### src/rtl/fsgnj_pipe.sv
// Pipelined FP sign-injection unit (FSGNJ/FSGNJN/FSGNJX) with NaN-boxed single
// support at FLEN=64, elastic valid/ready stages and a tag carried per operation.
module fsgnj_pipe #(
  parameter int FLEN   = 32,
  parameter int STAGES = 1,
  parameter int TAG_W  = 4
) (
  input  logic             clk,
  input  logic             rst,
  input  logic             in_valid,
  output logic             in_ready,
  input  logic [FLEN-1:0]  rs1,
  input  logic [FLEN-1:0]  rs2,
  input  logic [1:0]       op_type,
  input  logic             fmt,
  input  logic [TAG_W-1:0] tag_in,
  output logic             out_valid,
  input  logic             out_ready,
  output logic [FLEN-1:0]  rd,
  output logic             illegal,
  output logic [TAG_W-1:0] tag_out
);

  typedef enum logic [1:0] {
    OP_SGNJ  = 2'b00,
    OP_SGNJN = 2'b01,
    OP_SGNJX = 2'b10,
    OP_ILL   = 2'b11
  } op_e;

  localparam int             SW     = $clog2(FLEN);
  localparam logic [SW-1:0]  SIGN_S = SW'(31);
  localparam logic [SW-1:0]  SIGN_D = SW'(FLEN - 1);
  localparam logic [31:0]    QNAN_S = 32'h7FC0_0000;

  logic            nan_box;
  logic [SW-1:0]   sp;
  logic [FLEN-1:0] op_a, op_b, res;
  logic            res_ill;

  // NOTE: every variable written in always_comb gets a default at the top so no path can infer a latch.
  always_comb begin
    nan_box = (FLEN == 64) && !fmt;
    sp      = ((FLEN == 64) && fmt) ? SIGN_D : SIGN_S;
    op_a    = rs1;
    op_b    = rs2;
    if (nan_box && (rs1[FLEN-1:FLEN-32] != '1)) begin
      op_a       = '1;
      op_a[31:0] = QNAN_S;
    end
    if (nan_box && (rs2[FLEN-1:FLEN-32] != '1)) begin
      op_b       = '1;
      op_b[31:0] = QNAN_S;
    end
    res     = op_a;
    res_ill = 1'b0;
    case (op_e'(op_type))
      OP_SGNJ:  res[sp] = op_b[sp];
      OP_SGNJN: res[sp] = ~op_b[sp];
      OP_SGNJX: res[sp] = op_a[sp] ^ op_b[sp];
      default:  res_ill = 1'b1;
    endcase
    // A single result living in a double register is always re-boxed, even for op 11.
    if (nan_box) res[FLEN-1:FLEN-32] = '1;
  end

  logic [STAGES-1:0] vld_q, vld_d;
  logic [STAGES:0]   adv;
  logic [FLEN-1:0]   rd_q  [STAGES];
  logic [FLEN-1:0]   rd_d  [STAGES];
  logic              ill_q [STAGES];
  logic              ill_d [STAGES];
  logic [TAG_W-1:0]  tag_q [STAGES];
  logic [TAG_W-1:0]  tag_d [STAGES];

  // adv[k]: stage k may load this cycle (it is empty, or its contents move on).
  always_comb begin
    adv[STAGES] = out_ready;
    for (int k = STAGES - 1; k >= 0; k--) adv[k] = !vld_q[k] || adv[k+1];
    in_ready = !rst && adv[0];

    vld_d = vld_q;
    rd_d  = rd_q;
    ill_d = ill_q;
    tag_d = tag_q;
    if (adv[0]) begin
      vld_d[0] = in_valid && in_ready;
      rd_d[0]  = res;
      ill_d[0] = res_ill;
      tag_d[0] = tag_in;
    end
    for (int k = 1; k < STAGES; k++) begin
      if (adv[k]) begin
        vld_d[k] = vld_q[k-1];
        rd_d[k]  = rd_q[k-1];
        ill_d[k] = ill_q[k-1];
        tag_d[k] = tag_q[k-1];
      end
    end
  end

  always_ff @(posedge clk) begin
    if (rst) vld_q <= '0;
    else     vld_q <= vld_d;
  end

  // NOTE: payload registers carry no reset; the valid bits alone decide what is live.
  always_ff @(posedge clk) begin
    rd_q  <= rd_d;
    ill_q <= ill_d;
    tag_q <= tag_d;
  end

  assign out_valid = vld_q[STAGES-1];
  assign rd        = out_valid ? rd_q[STAGES-1]  : '0;
  assign illegal   = out_valid ? ill_q[STAGES-1] : 1'b0;
  assign tag_out   = out_valid ? tag_q[STAGES-1] : '0;

endmodule

### config.mk
export PLATFORM = ihp-sg13g2
export DESIGN_NAME = fsgnj_pipe
export DESIGN_NICKNAME = d
export VERILOG_FILES = /design/src/rtl/fsgnj_pipe.sv
export SDC_FILE = /design/constraint.sdc
export NUM_CORES = 1
export LEC_CHECK = 0
export ABC_AREA = 1
export BUFFER_PORTS_ARGS = -buffer_cell sg13g2_buf_2
export CORE_ASPECT_RATIO = 0.75
export CORE_UTILIZATION = 45
export CTS_CLUSTER_SIZE = 7
export DETAILED_ROUTE_END_ITERATION = 6
export PLACE_DENSITY_LB_ADDON = 0.15
export SYNTH_ARGS = -nofsm -noshare
export SYNTH_HDL_FRONTEND = slang
export SYNTH_SLANG_ARGS = --single-unit
### constraint.sdc
create_clock -name clk -period 0.9 [get_ports clk]
set_input_delay 0.045 -clock clk [delete_from_list [all_inputs] [get_ports clk]]
set_output_delay 0.045 -clock clk [all_outputs]
set_load 0.01 [all_outputs]
==> results.ini, run 1 <==
[grt]
grt_overflow = 0
antenna_found_initial = 0
grt_usage_pct = 5.891
grt_max_degree = 9
grt_pass1_wl_um = 9165
grt_pass1_vias = 1480

[routing]
dr.first_iter.drc_count = 39
metal3WireLength_um = 2555
via_count = 1442
routed_wl_um = 6400
wl_metal2_um = 3791
viasPerCell = 4.192
wl_per_cell_um = 18.60
drtPass1Iterations = 4
dr_wl_metal4_um = 54
drc = 0
final_antenna_net_count = 0

[logic_synthesis]
ys_seq_area_share_pct = 57.29
syn_avg_cell_area_um2 = 18.15
syn_area_mm2 = 0.003250
ys_warn_count = 1
ys_seq_elements = 38
synthCells = 179
yosysUniqueCellTypes = 16

[power]
intPower_mw = 3.042
p_per_area_mw_per_mm2 = 726.7
combPwrFrac_pct = 13.0
seq_power_share_pct = 66.8
vdd_drop_max_mv = 6.702
power_frac_clock_pct = 20.2
switching_share_pct = 15.92
p_leak_nw = 165.2
p_switching_mw = 0.5760

[placed_design]
port_buffers = 81
globalplace.congestion = 0.5150
dpl.hpwl_um = 4955
placed_area_mm2 = 0.004297

[setup_path]
crit_buf_inv = 4
crit_chain = buf_2 -> buf_8 -> nand2_1 -> inv_1 -> buf_2
cpMostUsedCell = buf_2
rr_worst_depth = 5
worstPathRequired_ns = 0.85
crit_path_end_kind = primary output
crit_type = flop to primary output
path_delay_family = buffers and inverters
crit_path_start_kind = flop
arrival_ns = 0.82
ff2ff_setup_slack_ns = 0.06
r2r-start = out_valid$_SDFFE_PP0P_
crit_cells = 5
crit_fanout = 7
slowest_stage = dfrbpq_2
cpPeakStageDelay_ns = 0.22
r2r-end = rd_q[23]$_DFFE_PP_

[floorplanning]
start_util_pct = 46.44
die_x_um = 133.1
die_h_um = 108.6
placeableCoreArea_mm2 = 0.006998
rows = 19
tap_cells = 0
die_area_mm2 = 0.01446
io_pins = 114

[sta]
setup_viol = 0
hold_viol_final = 0
fmax_mhz = 1161
period_share_pct = 95.72
skew_ns = 0.002336
slew_headroom_pct = 92.58
drv_fanout = 0
slew_viol_final = 0
fin_crit_ns = 0.8615
rsz0062_at_grt = true
tightest_slew_ns = 0.1860

[final_layout]
design_area_mm2 = 0.004979
area_growth_pct = 53.21
n_antenna_cell = 0
finish.utilization_pct = 71.14
multi_input_area_mm2 = 0.001047
ff_latch_area_mm2 = 0.001863
fill_cells = 338
drive_above_1_share_pct = 31.10
nets = 419

[worst_hold_path]
min-delay-start = rs1[29]
min-delay-path-class = input port to flop
whs_path_depth = 2
holdPathEnd = rd_q[29]$_DFFE_PP_

[clocking]
root_buffer = buf_4
htreeDepth = 3
cts_buffers = 9
clock_latency_ns = 0.22
path_clk_slew_ns = 0.04
clockBufferDepth = 2
cts_sinks = 38
cts_tree = done

[status]
status = completed

[run]
maxCapViolCount = 0

## metal layers
layer / vias up / part of all wire (%) / global-route usage (%)
Metal2: 573 / 59 / 14.91
Metal4: 0 / 0.84 / 0
Metal5: - / 0 / 0
Metal3: 12 / 40 / 9.285
Metal1: 857 / - / -
## worst max-delay path by stage
| stage | start | to | slack [ns] |
|---|---|---|---|
| 3_3_place_gp | out_valid$_SDFFE_PP0P_ | rd_q[24]$_DFFE_PP_ | 0.07 |
| 2_1_floorplan | out_valid$_SDFFE_PP0P_ | rd_q[10]$_DFFE_PP_ | 0.19 |
| 3_5_place_dp | out_valid$_SDFFE_PP0P_ | tag_q[0]$_DFFE_PP_ | 0.07 |
| 5_1_grt | out_valid$_SDFFE_PP0P_ | rd[21] | -0.05 |
| 4_1_cts | out_valid$_SDFFE_PP0P_ | rd[28] | 0.007 |
| 6_report | out_valid$_SDFFE_PP0P_ | rd[21] | 0.04 |
## power groups by stage
stage	sequential [mW]	clock [mW]	combinational (mW)
3_5_place_dp	2.44	0	0.371
2_1_floorplan	2.43	0	0.211
4_1_cts	2.42	0.758	0.401
5_1_grt	2.43	0.820	0.515
6_report	2.42	0.729	0.470
3_3_place_gp	2.44	0	0.363
## per-stage QoR
stage | setup slack (ns) | total power [mW] | instances | hold slack, ns | TNS, ns
after detailed placement | 0.06674 | 2.810 | 305 | 0.1749 | 0
after CTS | 0.006578 | 3.579 | 325 | 0.001344 | 0
after global placement | 0.07019 | 2.800 | 305 | 0.1720 | 0
after floorplan | 0.1914 | 2.636 | 216 | 0.09772 | 0
after global routing | -0.05078 | 3.761 | 344 | -0.0002081 | -0.1811
final | 0.03854 | 3.618 | 344 | 0.01531 | 0
## cell usage after synthesis, drive strengths merged
library cell / n / share of area (%)
nand3: 2 / 0.56
buf: 8 / 3.4
o21ai: 2 / 0.56
a21oi: 1 / 0.28
nand2b: 2 / 0.73
dfrbpq: 38 / 57
tiehi: 1 / 0.22
nor2: 3 / 0.67
inv: 43 / 7.2
mux2: 34 / 19
nand2: 44 / 9.8
nor2b: 1 / 0.28
## sequential cells by signal (all words and copies together), names as in the netlist
name and count:
rd_q 32, tag_q 4, ill_q 1, out_valid 1
## cell families (layout without fill, tap and decap cells)
logic type	count (synthesis)	after routing	synth area share [%]
AO/OA/AOI/OAI	3	3	0.8375
AND/OR/NAND/NOR	52	52	12.06
multiplexers	34	34	18.98
other	1	38	0.2233
flip-flops	38	38	57.29
buffers and inverters	51	179	10.61
## placed cells by master, fill, tap and decap left out, drive strengths merged
| cell type | count |
|---|---|
| nor2 | 3 |
| nand2b | 2 |
| nor2b | 1 |
| dlygate4sd3 | 23 |
| a21oi | 1 |
| o21ai | 2 |
| nand2 | 44 |
| tiehi | 38 |
| dfrbpq | 38 |
| mux2 | 34 |
| nand3 | 2 |
| inv | 45 |
| buf | 111 |
## cell type report
cell class                      instances  area share [%]
Inverter                               43           4.701
Sequential cell                        38           37.43
Clock inverter                          2          0.2187
Multi-Input combinational cell         89           21.03
Tie cell                               38           5.539
Timing Repair Buffer                  125           28.46
Clock buffer                            9           2.624
## timing repair
item | in CTS | in global routing
setup buffers | 0 | 5
hold buffers | 9 | 14
setup endpoints to repair | 29 | 29
hold endpoints to repair | 7 | 14
resized for setup | 5 | 14
No activity file was read; power rests on OpenSTA's default activity.
==> run 2, diff against run 1 <==
--- a/config.mk
+++ b/config.mk
@@ -11,6 +11,7 @@
 export CORE_UTILIZATION = 45
 export CTS_CLUSTER_SIZE = 7
 export DETAILED_ROUTE_END_ITERATION = 6
+export MAX_ROUTING_LAYER = Metal4
 export PLACE_DENSITY_LB_ADDON = 0.15
 export SYNTH_ARGS = -nofsm -noshare
 export SYNTH_HDL_FRONTEND = slang
==> run 2 against run 1 <==
Effect of this change:
- clock skew shrank 0.0012 ns
- critical path depth is the same
- sequential share of layout area shrank 0.054 points
- critical path type unchanged
==> results.ini, run 2 (synthesis results as in run 1) <==
[floorplanning]
placeableCoreArea_mm2 = 0.006998  ; unchanged
io_pins = 114  ; unchanged
die_area_mm2 = 0.01446  ; unchanged
start_util_pct = 46.44  ; unchanged
tap_cells = 0  ; unchanged
rows = 19  ; unchanged
die_x_um = 133.1  ; unchanged
die_h_um = 108.6  ; unchanged

[routing]
final_antenna_net_count = 0  ; unchanged
dr_wl_metal4_um = 59  ; +9.3%
dr.first_iter.drc_count = 45  ; +15%
wl_metal2_um = 3822  ; +0.82%
viasPerCell = 4.175  ; -0.39%
routed_wl_um = 6415  ; +0.23%
via_count = 1428  ; -0.97%
metal3WireLength_um = 2533  ; -0.86%
drtPass1Iterations = 4  ; unchanged
wl_per_cell_um = 18.76  ; +0.82%
drc = 0  ; unchanged

[clocking]
htreeDepth = 3  ; unchanged
cts_buffers = 9  ; unchanged
root_buffer = buf_4
clockBufferDepth = 2  ; unchanged
clock_latency_ns = 0.22  ; about the same
path_clk_slew_ns = 0.04  ; about the same
cts_tree = done
cts_sinks = 38  ; unchanged

[sta]
hold_viol_final = 0  ; unchanged
worst_slack_ns = 0.05476  ; +0.01622 ns
setup_viol = 0  ; unchanged
final.setup.tns_ns = 0  ; unchanged
slew_headroom_pct = 92.55  ; about the same
fin_crit_ns = 0.8452  ; -0.01622 ns
whs_ns = 0.01499  ; -0.0003186 ns
skew_ns = 0.001158  ; -0.001178 ns
fmax_mhz = 1183  ; +1.9%
drv_fanout = 0  ; unchanged
slew_viol_final = 0  ; unchanged
tightest_slew_ns = 0.1867  ; +0.0006986 ns
rsz0062_at_grt = true
period_share_pct = 93.92  ; -1.8 points

[final_layout]
n_antenna_cell = 0  ; unchanged
largest_registers = rd_q (32), tag_q (4)
area_growth_pct = 53.43
nets = 417  ; -0.48%
design_area_mm2 = 0.004986  ; +0.15%
drive_above_1_share_pct = 31.29  ; +0.18 points
final_cell_mix = buf_2, inv_1, nand2_1
largest_reg_flops = 32  ; unchanged
top_register = rd_q
final_common_cell = buf_2

[setup_path]
crit_path_start_kind = flop
cpPeakStageDelay_ns = 0.23  ; about the same
arrival_ns = 0.80  ; -0.02 ns
slowest_stage = dfrbpq_2
path_delay_family = buffers and inverters
worstPathRequired_ns = 0.85  ; about the same
crit_fanout = 7  ; unchanged
cpMostUsedCell = buf_2
crit_type = flop to primary output
crit_buf_inv = 4  ; unchanged
crit_path_end_kind = primary output
crit_chain = buf_2 -> buf_8 -> nand2_1 -> inv_1 -> buf_2

[grt]
grt_max_degree = 9  ; unchanged
grt_pass1_vias = 1489  ; +0.61%
grt_overflow = 0  ; unchanged
antenna_found_initial = 0  ; unchanged
grt_pass1_wl_um = 9180  ; +0.16%
grt_usage_pct = 8.175  ; +2.3 points

[power]
vdd_drop_max_mv = 6.592  ; -1.6%
p_leak_nw = 164.4  ; -0.47%
total_power_mw = 3.618  ; about the same
p_per_area_mw_per_mm2 = 725.7  ; -0.14%

[placed_design]
port_buffers = 81  ; unchanged
placed_area_mm2 = 0.004297  ; unchanged
dpl_worst_slack_ns = 0.06674  ; unchanged
dpl.hpwl_um = 4955  ; unchanged
globalplace.congestion = 0.6410  ; +24%

[status]
status = completed

[run]
maxCapViolCount = 0  ; unchanged

[worst_hold_path]
min-delay-path-class = input port to flop

[run 2: changes by cell type in the layout (fill, tap and decap cells not counted), sizes merged]
cell,change
buf,-2
[run 2: final timing paths]
path	startpoint	to	slack, ns	cells past startpoint
min reg2reg	ill_q$_DFFE_PP_	ill_q$_DFFE_PP_	0.30	2
max	out_valid$_SDFFE_PP0P_	rd[27]	0.05	5
max reg2reg	out_valid$_SDFFE_PP0P_	rd_q[16]$_DFFE_PP_	0.06	5
min	rs1[15]	rd_q[15]$_DFFE_PP_	0.01	2
[run 2: metrics by stage]
stage,utilization [%],std cells
final,71.25,342
after global routing,71.25,342
after CTS,65.80,325
after detailed placement,61.39,305
after global placement,61.39,305
after floorplan,-,216
[run 2: repair_timing]
action	4_1_cts	5_1_grt
setup buffers	0	3
endpoints found under the setup margin	29	29
endpoints found under the hold margin	7	14
pin swaps	0	0
hold buffers	9	14
resized for setup	5	14
[run 2: layer usage]
metal	vias to the layer above	share of wire [%]	global-route usage, %
Metal5	-	0	-
Metal4	0	0.92	0.3192
Metal3	10	39	9.261
Metal2	565	60	14.62
Metal1	853	-	-
[run 2: worst register-to-register path, delay by kind of cell, from the launching register on]
family,cells,stage delay (ns)
muxes,1,0.14
and+or+nand+nor,1,0.09
DFF,1,0.23
buffers and inverters,3,0.27
[run 2: where the power goes]
group / internal (mW) / switching, mW
logic: 0.295 / 0.177
clock network: 0.372 / 0.355
registers: 2.38 / 0.0414
total: 3.04 / 0.574
[run 2: final cells by class]
cell class	count	area [um^2]
fill	341	2012
sequential	38	1863
timing repair buffer	123	1424
multi-input combinational	89	1047
tie	38	275.8
inverter	43	234.1
clock buffer	9	130.6
clock inverter	2	10.89
==> run 3, diff against run 2 <==
--- a/config.mk
+++ b/config.mk
@@ -6,11 +6,11 @@
 export NUM_CORES = 1
 export LEC_CHECK = 0
 export ABC_AREA = 1
-export BUFFER_PORTS_ARGS = -buffer_cell sg13g2_buf_2
 export CORE_ASPECT_RATIO = 0.75
-export CORE_UTILIZATION = 45
+export CORE_UTILIZATION = 61
 export CTS_CLUSTER_SIZE = 7
 export DETAILED_ROUTE_END_ITERATION = 6
+export DONT_BUFFER_PORTS = 1
 export MAX_ROUTING_LAYER = Metal4
 export PLACE_DENSITY_LB_ADDON = 0.15
 export SYNTH_ARGS = -nofsm -noshare
==> constraint.sdc (replaced) <==
create_clock -name clk -period 1.1 [get_ports clk]
set_input_delay 0.055 -clock clk [delete_from_list [all_inputs] [get_ports clk]]
set_output_delay 0.055 -clock clk [all_outputs]
set_load 0.005 [all_outputs]
==> run 3 against run 2 <==
Effect of this change:
- core utilization increased by 13 points
- sequential power fell by 18%
- global-route usage grew 3.6 points
- die area is 19% lower
- critical path depth decreased by 1
- total power decreased by 20%
- sequential share of layout area increased by 6.0 points
- sequential cell count stayed put
- highest routed layer unchanged
- cell count shrank 21%
==> results.ini, run 3 (synthesis results as in run 1) <==
[status]
status = completed

[sta]
period_share_pct = 90.90
slew_headroom_pct = 90.72  ; -1.8 points
skew_ns = 0.002838  ; +0.001680 ns
fmax_mhz = 1000
drv_fanout = 0  ; unchanged
fin_crit_ns = 1.000
slew_viol_final = 0  ; unchanged
final.setup.tns_ns = 0  ; unchanged
tightest_slew_ns = 0.2327  ; +0.04603 ns
hold_viol_final = 0  ; unchanged
setup_viol = 0  ; unchanged
rsz0062_at_grt = false

[power]
total_power_mw = 2.879  ; -20%
p_leak_nw = 88.74  ; -46%
vdd_drop_max_mv = 4.296  ; -35%
p_per_area_mw_per_mm2 = 670.7  ; -7.6%

[placed_design]
globalplace.congestion = 0.6357  ; -0.83%
dpl.hpwl_um = 4840  ; -2.3%
port_buffers = 0  ; -100%

[floorplanning]
tap_cells = 0  ; unchanged
start_util_pct = 63.96  ; +18 points
die_area_mm2 = 0.01171  ; -19%
die_h_um = 98.21  ; -9.6%
die_x_um = 119.3  ; -10%
rows = 16  ; -3
io_pins = 114  ; unchanged
placeableCoreArea_mm2 = 0.005080  ; -27%

[routing]
dr.first_iter.drc_count = 68  ; +51%
drtPass1Iterations = 4  ; unchanged
via_count = 1352  ; -5.3%
final_antenna_net_count = 0  ; unchanged
metal3WireLength_um = 2557  ; +0.95%
viasPerCell = 5.026  ; +20%
dr_wl_metal4_um = 201  ; +240%
wl_metal2_um = 4097  ; +7.2%
routed_wl_um = 6855  ; +6.9%
drc = 0  ; unchanged
wl_per_cell_um = 25.48  ; +36%

[clocking]
root_buffer = buf_4
path_clk_slew_ns = 0.04  ; about the same
cts_buffers = 9  ; unchanged
cts_setup_buffers = 0  ; unchanged
htreeDepth = 3  ; unchanged
cts_tree = done
clockBufferDepth = 2  ; unchanged
cts_sinks = 38  ; unchanged
clock_latency_ns = 0.22  ; about the same

[final_layout]
drive_above_1_share_pct = 6.320  ; -25 points
largest_reg_flops = 32  ; unchanged
area_growth_pct = 32.10
n_antenna_cell = 0  ; unchanged
top_register = rd_q
final_common_cell = inv_1
final_cell_mix = inv_1, nand2_1, dlygate4sd3_1
nets = 344  ; -18%
largest_registers = rd_q (32), tag_q (4)

[worst_hold_path]
min-delay-path-class = input port to flop

[setup_path]
crit_path_start_kind = flop
crit_fanout = 8  ; +1
cpPeakStageDelay_ns = 0.26  ; +0.03 ns
arrival_ns = 0.94  ; +0.14 ns
crit_path_end_kind = primary output
worstPathRequired_ns = 1.04  ; +0.19 ns
crit_chain = buf_2 -> buf_2 -> nand2_1 -> inv_1
slowest_stage = dfrbpq_1
crit_type = flop to primary output
cpMostUsedCell = buf_2
path_delay_family = buffers and inverters
crit_buf_inv = 3  ; -1

[grt]
antenna_found_initial = 0  ; unchanged
grt_usage_pct = 11.77  ; +3.6 points
grt_pass1_wl_um = 10310  ; +12%
grt_overflow = 0  ; unchanged
grt_max_degree = 9  ; unchanged
grt_pass1_vias = 1425  ; -4.3%

[run]
maxCapViolCount = 0  ; unchanged

run 3: cell types whose count changed in the layout (fill, tap and decap cells not counted):
cell           before  now
buf_2              82    6
dlygate4sd3_1      23   40
buf_8               7    0
buf_1               7    3
nand2_1            41   44
nand2_2             3    0
buf_4              12   10
buf_16              1    0
dfrbpq_1           37   38
dfrbpq_2            1    0
run 3: routing by layer:
metal   share of wire (%)  track usage (%)  vias to the layer above
Metal1                  -                -                      702
Metal2                 60            23.70                      615
Metal3                 37            11.54                       35
Metal4                2.9           0.1658                        0
Metal5                  0                -                        -
run 3: timing repair:
action,CTS,global route
hold buffers,40,0
setup endpoints to repair,0,17
resized for setup,0,4
endpoints found under the hold margin,37,0
run 3: worst register-to-register path, stage by stage, from the launching register on:
cell and delay (ns):
dfrbpq_1 0.26, nand2b_2 0.16, buf_4 0.15, buf_2 0.15
mux2_1 0.16
run 3: final timing paths:
check	start	endpoint	slack, ns	cells past startpoint
worst min register to register	rd_q[14]$_DFFE_PP_	rd_q[14]$_DFFE_PP_	0.31	2
worst max-delay path	out_valid$_SDFFE_PP0P_	rd[24]	0.10	4
worst max register to register	out_valid$_SDFFE_PP0P_	rd_q[29]$_DFFE_PP_	0.12	4
worst min-delay path	op_type[0]	rd_q[31]$_DFFE_PP_	0.07	4
run 3: stage by stage:
stage / hold slack (ns) / util [%] / instance area, um^2 / cells / setup WS [ns]
5_1_grt: 0.07291 / 84.50 / 4293 / 269 / 0.004275
2_1_floorplan: 0.1077 / - / 3518 / 216 / 0.4141
3_3_place_gp: 0.1150 / 68.71 / 3491 / 218 / 0.1547
4_1_cts: 0.05930 / 84.36 / 4286 / 269 / 0.03338
6_report: 0.06888 / 84.50 / 4293 / 269 / 0.1000
3_5_place_dp: 0.1160 / 68.71 / 3491 / 218 / 0.1382
run 3: report_power, final:
group	total, mW	switching, mW	internal, mW
combinational	0.283	0.116	0.167
sequential	1.98	0.0396	1.94
clock	0.613	0.309	0.305
run 3: final cells by class:
class	instances	area (um^2)
Clock buffer	9	130.6
Multi-Input combinational cell	89	1036
Timing Repair Buffer	50	743.9
Clock inverter	2	10.89
Tie cell	38	275.8
Fill cell	158	787.5
Sequential cell	38	1862
Inverter	43	234.1
